[src/rtl/if_id_stage.sv]
// IF/ID pipeline stage: 2-entry skid buffer between fetch and decode.
// The head entry drives the decoded field outputs; the skid entry absorbs one word of backpressure.
module if_id_stage #(
    parameter int DATA_W = 32,
    parameter int IMM_W  = 16
) (
    input  logic              clk,
    input  logic              rst,
    input  logic              in_valid,
    output logic              in_ready,
    input  logic [DATA_W-1:0] in_instr,
    input  logic [DATA_W-1:0] in_pc,
    input  logic              flush,
    output logic              out_valid,
    input  logic              out_ready,
    output logic [DATA_W-1:0] out_instr,
    output logic [DATA_W-1:0] out_pc_plus4,
    output logic [5:0]        out_opcode,
    output logic [4:0]        out_rs,
    output logic [4:0]        out_rt,
    output logic [4:0]        out_rd,
    output logic [4:0]        out_shamt,
    output logic [5:0]        out_funct,
    output logic [IMM_W-1:0]  out_imm,
    output logic [25:0]       out_jaddr
);

    typedef enum logic [1:0] {EMPTY = 2'd0, HALF = 2'd1, FULL = 2'd2} state_t;

    state_t            state_q, state_d;
    logic [DATA_W-1:0] head_instr_q, head_instr_d;
    logic [DATA_W-1:0] head_pc4_q, head_pc4_d;
    logic [DATA_W-1:0] skid_instr_q, skid_instr_d;
    logic [DATA_W-1:0] skid_pc4_q, skid_pc4_d;
    logic [DATA_W-1:0] in_pc4;
    logic              xfer_in;
    logic              xfer_out;

    assign in_pc4   = in_pc + DATA_W'(4);
    assign xfer_in  = in_valid & in_ready;
    assign xfer_out = out_valid & out_ready;

    always_ff @(posedge clk) begin
        if (rst) begin
            state_q      <= EMPTY;
            head_instr_q <= '0;
            head_pc4_q   <= '0;
            skid_instr_q <= '0;
            skid_pc4_q   <= '0;
        end else begin
            state_q      <= state_d;
            head_instr_q <= head_instr_d;
            head_pc4_q   <= head_pc4_d;
            skid_instr_q <= skid_instr_d;
            skid_pc4_q   <= skid_pc4_d;
        end
    end

    always_comb begin
        state_d      = state_q;
        head_instr_d = head_instr_q;
        head_pc4_d   = head_pc4_q;
        skid_instr_d = skid_instr_q;
        skid_pc4_d   = skid_pc4_q;
        case (state_q)
            EMPTY: begin
                if (xfer_in) begin
                    head_instr_d = in_instr;
                    head_pc4_d   = in_pc4;
                    state_d      = HALF;
                end
            end
            HALF: begin
                if (xfer_in && !xfer_out) begin
                    skid_instr_d = in_instr;
                    skid_pc4_d   = in_pc4;
                    state_d      = FULL;
                end else if (xfer_in && xfer_out) begin
                    head_instr_d = in_instr;
                    head_pc4_d   = in_pc4;
                end else if (xfer_out) begin
                    state_d = EMPTY;
                end
            end
            FULL: begin
                if (xfer_out) begin
                    head_instr_d = skid_instr_q;
                    head_pc4_d   = skid_pc4_q;
                    state_d      = HALF;
                end
            end
            default: state_d = EMPTY;
        endcase
        // A taken branch discards everything held plus the word offered alongside it.
        if (flush) begin
            state_d      = EMPTY;
            head_instr_d = head_instr_q;
            head_pc4_d   = head_pc4_q;
            skid_instr_d = skid_instr_q;
            skid_pc4_d   = skid_pc4_q;
        end
    end

    always_comb begin
        in_ready  = (state_q != FULL) && !rst;
        out_valid = (state_q == HALF) || (state_q == FULL);
    end

    assign out_instr    = head_instr_q;
    assign out_pc_plus4 = head_pc4_q;
    assign out_opcode   = head_instr_q[31:26];
    assign out_rs       = head_instr_q[25:21];
    assign out_rt       = head_instr_q[20:16];
    assign out_rd       = head_instr_q[15:11];
    assign out_shamt    = head_instr_q[10:6];
    assign out_funct    = head_instr_q[5:0];
    assign out_imm      = head_instr_q[IMM_W-1:0];
    assign out_jaddr    = head_instr_q[25:0];

endmodule

[config.mk]
export PLATFORM = ihp-sg13g2
export DESIGN_NAME = if_id_stage
export DESIGN_NICKNAME = d
export VERILOG_FILES = /design/src/rtl/if_id_stage.sv
export SDC_FILE = /design/constraint.sdc
export NUM_CORES = 1
export LEC_CHECK = 0
export BUFFER_PORTS_ARGS = -buffer_cell sg13g2_buf_4
export CAP_MARGIN = 10
export CORE_MARGIN = 20
export CORE_UTILIZATION = 40
export CTS_CLUSTER_DIAMETER = 100
export CTS_CLUSTER_SIZE = 7
export DETAILED_ROUTE_END_ITERATION = 8
export PLACE_DENSITY = 0.72
export SLEW_MARGIN = 0
export SYNTH_ARGS = -nofsm -noshare
export SYNTH_HDL_FRONTEND = slang
export SYNTH_SLANG_ARGS = --single-unit
[constraint.sdc]
create_clock -name clk -period 2.4 [get_ports clk]
set_input_delay 0.12 -clock clk [delete_from_list [all_inputs] [get_ports clk]]
set_output_delay 0.12 -clock clk [all_outputs]
set_load 0.05 [all_outputs]
==> results.json, run 1 <==
{
  "clk_pin_slew_worst_paths_ns": 0.02,
  "dr.first_iter.drc_count": 216,
  "metal2Wirelength_um": 14700,
  "die_h_um": 216,
  "min_period_ns": 1.71,
  "finalPower_mw": 6.46,
  "dr.pass1.iters": 4,
  "clock_skew_ns": 0.0159,
  "drive_gt1_frac": 0.225,
  "n_fill_cell": 1547,
  "r2r_setup_slack_ns": 0.86,
  "path_max_fanout": 8,
  "cts_buffers": 49,
  "r2r_end": "out_instr[28]$_SDFFE_PP0P_",
  "synthCells": 804,
  "finalSetupTns_ns": 0,
  "wire_per_inst_um": 24.9,
  "synth.distinct_cells": 32,
  "syn-cell-area_um2": 12400,
  "hold_class": "in -> reg",
  "powerDensity_nw_per_um2": 358,
  "drc_errors": 0,
  "endpoint_kind": "primary output",
  "io_pins": 209,
  "cts_tree": "done",
  "grt.total_usage": 0.0841,
  "max-slew-margin-rel": 0.753,
  "maxCapViolations": 0,
  "nWellTaps": 0,
  "portBuffers": 208,
  "cp-start-kind": "flop",
  "cp_num_buf_inv": 4,
  "tritoncts_num_sinks": 130,
  "drv_fanout": 1,
  "violations": "max-fanout violations",
  "layout.nets": 1240,
  "holdCritStartpoint": "flush",
  "via_per_inst": 5.29,
  "synth_top_cell_by_area": "dfrbpq_1",
  "p_leak_nw": 891,
  "hold_viol_final": 0,
  "reg2reg_depth": 8,
  "hold_depth": 3,
  "ys.flop_type": "dfrbpq_1",
  "timing_worst_setup_path_type": "reg -> out",
  "post-route-period-util": 0.711,
  "vias": 6196,
  "worstPathCellList": "inv_1 > nor2_1 > buf_1 > buf_1 > nor2_1 > buf_4",
  "synth_top_area_frac": 0.512,
  "slew_violations": 0,
  "dp_hpwl_um": 22800,
  "synth_area_leaders": "dfrbpq_1 (51%), nand2_1 (7.0%), buf_1 (6.5%)",
  "rsz0062_at_grt": "false",
  "outcome": "finished, violations left",
  "critical-path-max-stage-delay_ns": 0.35,
  "place_congestion": 0.608,
  "grt_pass1_vias": 6744,
  "antenna_found_initial": 0,
  "timing.rr.start": "state_q[1]$_SDFFE_PP0P_",
  "peakVddDrop_uv": 5740,
  "h-tree-depth": 5,
  "area_growth_pct": 45.1,
  "ys_ff_latch": 130,
  "die_area_um2": 46800,
  "crit_arrival_ns": 1.59,
  "start_util": 0.415,
  "dieWidth_um": 216,
  "wl_metal4_um": 352,
  "avgSynthCellArea_um2": 15.5,
  "core_um2": 30000,
  "required_ns": 2.28,
  "ant_nets": 0,
  "grt-ovfl-total": 0,
  "cp_slowest_cell": "nor2_1",
  "grt_pass1_wl_um": 45900,
  "antennaDiodeCount": 0,
  "cts_resized": 0,
  "cts-root-buf": "buf_8",
  "holdPathEnd": "state_q[0]$_SDFFE_PP0P_",
  "maxUsedRoutingLayer": "Metal4",
  "path_delay_family": "buffers and inverters",
  "worstSkewPairLatency_ns": 0.38,
  "ctsLongestPathBuffers": 3,
  "yosys_warnings": 1,
  "rows": 45,
  "timing.fmax_mhz": 586,
  "grt_max_degree": 17,
  "setup_violations": 0,
  "routed_wl_um": 29100,
  "worst_slew_pin_slew_ns": 0.620,
  "seq_area_frac_synth": 0.512,
  "routed-wl-metal3_um": 14100
}
-- stage by stage --
stage	instances	util	setup slack, ns	hold slack [ns]	cell area, µm²
2_1_floorplan	933	-	1.23	0.180	13400
3_3_place_gp	1083	0.532	0.897	0.285	15900
3_5_place_dp	1083	0.532	0.847	0.286	15900
4_1_cts	1171	0.602	0.672	0.00225	18100
5_1_grt	1171	0.602	0.549	0.0249	18100
6_report	1171	0.602	0.694	0.0160	18100
-- registers in the layout, summed over array words and instances, names as in the netlist --
register      flops
state_q           2
out_instr        32
out_pc_plus4     32
skid_pc4_q       32
skid_instr_q     32
-- Yosys cell counts, drive strengths merged, types with 3 or more instances --
library cell  instances
nand3                18
buf                 131
xor2                 12
and2                  5
nor2b                 5
mux2                 34
nand2b                4
nor2                111
inv                   7
o21ai                50
or2                   4
a21o                  6
nand4                12
and3                  3
a21oi                77
xnor2                18
a22oi                10
dfrbpq              130
nand2               120
nor3                 38
nor4                  4
-- worst max-delay path by stage --
stage / startpoint / to / depth (start not counted)
after floorplan: in_pc[2] / out_pc_plus4[29]$_SDFFE_PP0P_ / 8
after global placement: state_q[1]$_SDFFE_PP0P_ / out_pc_plus4[21]$_SDFFE_PP0P_ / 5
after detailed placement: state_q[0]$_SDFFE_PP0P_ / out_instr[24]$_SDFFE_PP0P_ / 7
after CTS: state_q[1]$_SDFFE_PP0P_ / in_ready / 6
after global routing: state_q[1]$_SDFFE_PP0P_ / in_ready / 6
final: state_q[1]$_SDFFE_PP0P_ / in_ready / 6
-- power by group --
part	switching [mW]	internal [mW]
Clock	0.796	1.97
Sequential	0.0342	3.01
Combinational	0.382	0.258
-- cell families after synthesis --
| group | share of synthesized area |
|---|---|
| AO/OA/AOI/OAI | 0.109 |
| XOR/XNOR | 0.0350 |
| multiplexers | 0.0496 |
| AND/OR/NAND/NOR | 0.210 |
| buffers and inverters | 0.0840 |
| other | 0.000583 |
| flip-flops | 0.512 |
-- layer usage --
| layer | global-route usage | up-vias |
|---|---|---|
| Metal2 | 0.195 | 2808 |
| Metal1 | - | 3327 |
| Metal4 | 0 | 0 |
| Metal5 | 0 | - |
| Metal3 | 0.146 | 61 |
-- area by class of cell --
cell class	instances	area [µm²]	area share
Timing Repair Buffer	318	4160	0.231
Sequential cell	130	6370	0.353
Multi-Input combinational cell	535	5020	0.278
Inverter	7	39.9	0.00221
Clock inverter	2	10.9	0.000603
Clock buffer	49	1500	0.0833
Tie cell	130	943	0.0523
-- what timing repair did --
| item | 4_1_cts | 5_1_grt |
|---|---|---|
| hold buffers | 37 | 0 |
| setup buffers | 0 | 0 |
| endpoints found under the hold margin | 36 | 0 |
-- layout by cell type, fill, tap and decap left out, types with 2 or more instances in the layout --
cell type,netlist,final
buf_1,112,70
buf_4,1,209
xnor2_1,18,18
a22oi_1,10,10
a21o_1,6,6
nor2b_1,5,5
buf_2,17,2
and3_1,3,3
buf_16,0,16
and4_1,2,2
dfrbpq_1,130,130
nand4_1,12,12
and2_1,5,5
buf_8,1,33
o21ai_1,50,50
dlygate4sd3_1,0,37
nor2_1,110,110
tiehi,1,130
nand2_1,120,120
xor2_1,12,12
nor4_1,4,4
a21oi_1,76,76
or2_1,4,4
nand2b_1,4,4
inv_1,6,8
mux2_1,34,34
nand3_1,18,18
nor3_1,37,37
-- worst reg2reg max path: cells and delay by family (launching register included) --
family	cells	stage delay, ns
flops	1	0.22
simple gates	3	0.34
buf+inv	4	0.66
compound gates	1	0.20
(Power assumes the default switching activity.)
==> run 2, diff against run 1 <==
Settings changed: ABC_AREA set to 1.
Clock period 2.4 ns to 1.6 ns, I/O delays scaled along.
==> results.json, run 2 <==
{
  "die_h_um": 214,
  "wl_metal4_um": 664,
  "timing.rr.start": "state_q[1]$_SDFFE_PP0P_",
  "cts-root-buf": "buf_8",
  "hold_viol_final": 0,
  "maxCapViolations": 0,
  "path_max_fanout": 4,
  "maxUsedRoutingLayer": "Metal4",
  "clock_skew_ns": 0.00548,
  "fin_cells": 1298,
  "dr.pass1.iters": 4,
  "ant_nets": 0,
  "start_util": 0.411,
  "reg2reg_depth": 15,
  "wire_per_inst_um": 23.1,
  "nWellTaps": 0,
  "holdPathEnd": "skid_pc4_q[25]$_SDFFE_PP0P_",
  "n_fill_cell": 1447,
  "portBuffers": 208,
  "violations": "max-fanout violations, negative setup slack",
  "synth_comb_area_leader": "compound AO/OA/AOI/OAI gates",
  "required_ns": 1.83,
  "layout_common_cells": "buf_4 (209), a21oi_1 (182), buf_1 (138)",
  "layout.nets": 1367,
  "worst_slew_pin_slew_ns": 0.234,
  "drc_errors": 0,
  "drive_gt1_frac": 0.247,
  "synth.distinct_cells": 25,
  "grt.total_usage": 0.0838,
  "r2r_setup_slack_ns": 0.12,
  "min_period_ns": 1.62,
  "core_um2": 29600,
  "clk_pin_slew_worst_paths_ns": 0.02,
  "placed_cells": 1166,
  "setup_violations": 3,
  "syn-cell-area_um2": 12200,
  "crit_arrival_ns": 1.85,
  "routed-wl-metal3_um": 13600,
  "grt_pass1_wl_um": 44400,
  "r2r_end": "out_pc_plus4[21]$_SDFFE_PP0P_",
  "powerDensity_nw_per_um2": 528,
  "yosysMostFrequentCell": "a21oi_1",
  "synth_compound_area_frac": 0.253,
  "dp_hpwl_um": 21700,
  "synth_top_area_frac": 0.523,
  "rows": 45,
  "h-tree-depth": 5,
  "seq_area_frac_synth": 0.523,
  "synth_top_cell_by_area": "dfrbpq_1",
  "timing_worst_setup_path_type": "in -> reg",
  "max-slew-margin-rel": 0.907,
  "place_congestion": 0.538,
  "finalWorstSetupSlack_ns": -0.0166,
  "cp-start-kind": "input pin",
  "rsz0062_at_grt": "true",
  "cts_buffers": 49,
  "cts_tree": "done",
  "synth_area_leaders": "dfrbpq_1 (52%), a21oi_1 (14%), o21ai_1 (9.9%)",
  "grt_max_degree": 17,
  "worstSkewPairLatency_ns": 0.37,
  "antenna_found_initial": 0,
  "hold_class": "in -> reg",
  "holdCritStartpoint": "in_pc[24]",
  "place_worst_setup_slack_ns": -0.468,
  "routed_wl_um": 30000,
  "metal2Wirelength_um": 15800,
  "avgSynthCellArea_um2": 14.8,
  "via_per_inst": 5.09,
  "peakVddDrop_uv": 9640,
  "yosys_warnings": 1,
  "tritoncts_num_sinks": 130,
  "final_common_cell": "buf_4",
  "ys_ff_latch": 130,
  "multiInputGateArea_um2": 4350,
  "finalPower_mw": 10.0,
  "synthCells": 821,
  "ys.flop_type": "dfrbpq_1",
  "yosys-top-cells-count": "a21oi_1 (188), o21ai_1 (133), dfrbpq_1 (130)",
  "synth_mux_area_frac": 0,
  "drv_fanout": 1,
  "io_pins": 209,
  "grt_pass1_vias": 6695,
  "post-route-period-util": 1.01,
  "vias": 6608,
  "antennaDiodeCount": 0,
  "dieWidth_um": 214,
  "p_leak_nw": 839,
  "utilization": 0.641,
  "outcome": "finished, violations left",
  "hold_depth": 5,
  "startpoint": "in_pc[3]",
  "area_growth_pct": 56.0,
  "timing.fmax_mhz": 619,
  "die_area_um2": 46000,
  "ctsLongestPathBuffers": 3,
  "synth_simple_gate_area_share": 0.0771,
  "seqCellArea_um2": 6370,
  "grt-ovfl-total": 0,
  "endpoint_kind": "flop",
  "dr.first_iter.drc_count": 386,
  "slew_violations": 0,
  "synth_xor_area_frac": 0.0227
}
run 2: what timing repair did:
action,4_1_cts,5_1_grt
hold buffers,44,0
pin swaps,1,7
endpoints found under the hold margin,80,0
gates cloned,0,0
resized for setup,10,23
setup endpoints to repair,45,80
setup buffers,28,24
run 2: logic make-up after synthesis:
logic type / Yosys count
other cells: 1
compound gates: 334
xor+xnor: 19
buf+inv: 222
simple gates: 115
flops: 130
run 2: where the power goes:
| part | switching (mW) | total, mW | internal (mW) |
|---|---|---|---|
| registers | 0.0678 | 4.62 | 4.56 |
| logic | 0.740 | 1.24 | 0.504 |
| clock network | 1.20 | 4.16 | 2.96 |
| total | 2.00 | 10.0 | 8.02 |
run 2: stage by stage:
stage,TNS [ns],hold slack [ns],instance area (µm²)
floorplan,-5.85,0.152,13100
global placement,-5.73,0.278,16300
detailed placement,-8.09,0.282,16300
CTS,-0.0365,0.00938,18800
global route,-1.75,0.0191,19000
finish,-0.0394,0.0275,19000
run 2: worst max-delay path by stage:
stage / end / slack, ns / cells after the start
after floorplan: out_pc_plus4[31]$_SDFFE_PP0P_ / -0.46 / 16
after global placement: out_pc_plus4[31]$_SDFFE_PP0P_ / -0.41 / 18
after detailed placement: out_pc_plus4[31]$_SDFFE_PP0P_ / -0.47 / 18
after CTS: out_pc_plus4[21]$_SDFFE_PP0P_ / -0.01 / 14
after global routing: out_pc_plus4[31]$_SDFFE_PP0P_ / -0.22 / 17
final: out_pc_plus4[31]$_SDFFE_PP0P_ / -0.02 / 18
run 2: cell type report:
cell class                 instances  share of cell area
clock buffer                      49              0.0792
clock inverter                     2            0.000573
inverter                          92              0.0271
multi-input combinational        468               0.229
sequential                       130               0.335
tie                              130              0.0497
timing repair buffer             427               0.279
run 2: layer usage:
layer | vias to the layer above | GRT usage
Metal5 | - | 0
Metal4 | 0 | 0.00136
Metal3 | 98 | 0.137
Metal2 | 2918 | 0.204
Metal1 | 3592 | -
run 2: worst max-delay path, cell delays in order:
cell and delay [ns]:
buf_16 0.05, nand2_2 0.06, nor3_2 0.10, nand4_1 0.16, nor3_2 0.17, nand4_1 0.11, buf_2 0.11, nor3_2 0.08
nand4_1 0.17, nor3_2 0.11, nand3_1 0.09, buf_4 0.10, nor3_2 0.13, nand2_1 0.10, nand2_2 0.05, nand3_1 0.08
nand2_2 0.04, a21oi_2 0.05
==> run 3, diff against run 2 <==
Settings changed: RECOVER_POWER set to 50.
Clock period 1.6 ns to 1.7 ns, I/O delays scaled along.
==> results.json, run 3 (synthesis gave the netlist of run 2 again) <==
{
  "outcome": "finished, violations left",
  "violations": "max-fanout violations",
  "grt_max_degree": 17,
  "finalSetupTns_ns": 0,
  "tritoncts_num_sinks": 130,
  "seqCellArea_um2": 6370,
  "grt.total_usage": 0.0815,
  "cts_tree": "done",
  "drive_gt1_frac": 0.128,
  "wl_metal4_um": 395,
  "routed_wl_um": 28700,
  "die_h_um": 214,
  "cts_buffers": 49,
  "nWellTaps": 0,
  "postCtsSetupRepairBufs": 0,
  "core_um2": 29600,
  "rsz0062_at_grt": "true",
  "worst_slew_pin_slew_ns": 0.254,
  "final_common_cell": "buf_1",
  "n_fill_cell": 1594,
  "peakVddDrop_uv": 14100,
  "grt_pass1_wl_um": 43100,
  "clk_pin_slew_worst_paths_ns": 0.03,
  "clock_skew_ns": 0.00790,
  "setup_violations": 0,
  "portBuffers": 208,
  "slew_violations": 0,
  "layout.nets": 1326,
  "dr.pass1.iters": 4,
  "antenna_found_initial": 0,
  "finalWorstSetupSlack_ns": 0.121,
  "rows": 45,
  "layout_common_cells": "buf_1 (248), a21oi_1 (188), o21ai_1 (133)",
  "powerDensity_nw_per_um2": 525,
  "h-tree-depth": 5,
  "cts-root-buf": "buf_8",
  "min_period_ns": 1.58,
  "grt_pass1_vias": 6515,
  "drc_errors": 0,
  "endpoint_kind": "flop",
  "die_area_um2": 46000,
  "clockPowerShare": 0.422,
  "timing.fmax_mhz": 633,
  "hold_viol_final": 0,
  "maxCapViolations": 0,
  "wire_per_inst_um": 22.8,
  "start_util": 0.411,
  "post-route-period-util": 0.929,
  "ctsLongestPathBuffers": 3,
  "required_ns": 1.94,
  "area_growth_pct": 44.8,
  "p_leak_nw": 876,
  "drv_fanout": 1,
  "worstSkewPairLatency_ns": 0.37,
  "grt-ovfl-total": 0,
  "hold_class": "in -> reg",
  "place_worst_setup_slack_ns": -0.290,
  "ant_nets": 0,
  "crit_arrival_ns": 1.82,
  "switchingPower_mw": 1.85,
  "max-slew-margin-rel": 0.899,
  "share_comb_of_total_power": 0.109,
  "p_seq_frac": 0.469,
  "timing_worst_setup_path_type": "in -> reg",
  "place_congestion": 0.545,
  "cp-start-kind": "input pin",
  "switching_share": 0.200,
  "dieWidth_um": 214,
  "path_max_fanout": 4,
  "p_int_mw": 7.40,
  "metal2Wirelength_um": 15200,
  "routed-wl-metal3_um": 13000,
  "via_per_inst": 4.98,
  "dr.first_iter.drc_count": 295,
  "antennaDiodeCount": 0,
  "io_pins": 209,
  "dp_hpwl_um": 22000,
  "multiInputGateArea_um2": 4320,
  "vias": 6259
}
## run 3: cell count changes in the layout (fill, tap and decap cells not counted), sizes merged
cell	delta
buf	-42
dlygate4sd2	+1
## run 3: routing by layer
layer	share of wire	up-vias	GRT usage
Metal4	0.014	0	0
Metal5	0	-	0
Metal3	0.45	69	0.133
Metal1	-	3503	-
Metal2	0.53	2687	0.200
## run 3: final cells by class
class	count	area share
flip-flops and latches	130	0.361
multi-input cells	468	0.245
repair buffers	386	0.225
clock buffers	49	0.0854
tie cells	130	0.0535
inverters	92	0.0291
clock inverters	2	0.000618
## run 3: worst paths after layout
path                         startpoint                             to  slack [ns]  cells past startpoint
min reg2reg  skid_pc4_q[3]$_SDFFE_PP0P_     skid_pc4_q[3]$_SDFFE_PP0P_        0.29                      2
max reg2reg     state_q[1]$_SDFFE_PP0P_  out_pc_plus4[22]$_SDFFE_PP0P_        0.13                      9
min                           in_pc[27]    skid_pc4_q[27]$_SDFFE_PP0P_        0.02                      5
max                            in_pc[3]  out_pc_plus4[31]$_SDFFE_PP0P_        0.12                     18
## run 3: through the flow
| step | utilization | hold slack [ns] | instances | power, mW | area, µm² |
|---|---|---|---|---|---|
| global route | 0.595 | 0.0248 | 1257 | 9.54 | 17600 |
| CTS | 0.624 | 0.00663 | 1258 | 9.43 | 18500 |
| finish | 0.595 | 0.0185 | 1257 | 9.26 | 17600 |
| detailed placement | 0.548 | 0.284 | 1162 | 5.43 | 16200 |
| floorplan | - | 0.157 | 950 | 4.99 | 13100 |
| global placement | 0.548 | 0.279 | 1162 | 5.42 | 16200 |
## run 3: what timing repair did
item	4_1_cts	5_1_grt
endpoints found under the hold margin	81	0
setup endpoints to repair	0	72
gates resized for setup	0	23
hold buffers	45	0
## run 3: power groups by stage
stage | combinational (mW) | sequential, mW | clock, mW
final | 1.01 | 4.34 | 3.91
after global routing | 1.08 | 4.35 | 4.11
after CTS | 1.12 | 4.35 | 3.96
after detailed placement | 1.05 | 4.38 | 0
after global placement | 1.04 | 4.38 | 0
after floorplan | 0.478 | 4.51 | 0
## run 3: critical path, stage by stage
cell	delay, ns
buf_16	0.05
nand2_2	0.05
nor3_2	0.08
nand4_1	0.15
nor3_2	0.14
nand4_1	0.11
buf_2	0.11
nor3_2	0.09
nand4_1	0.18
nor3_2	0.11
nand3_1	0.09
buf_4	0.10
nor3_2	0.15
nand2_2	0.09
nand2_2	0.04
nand3_1	0.09
nand2_2	0.05
a21oi_2	0.05
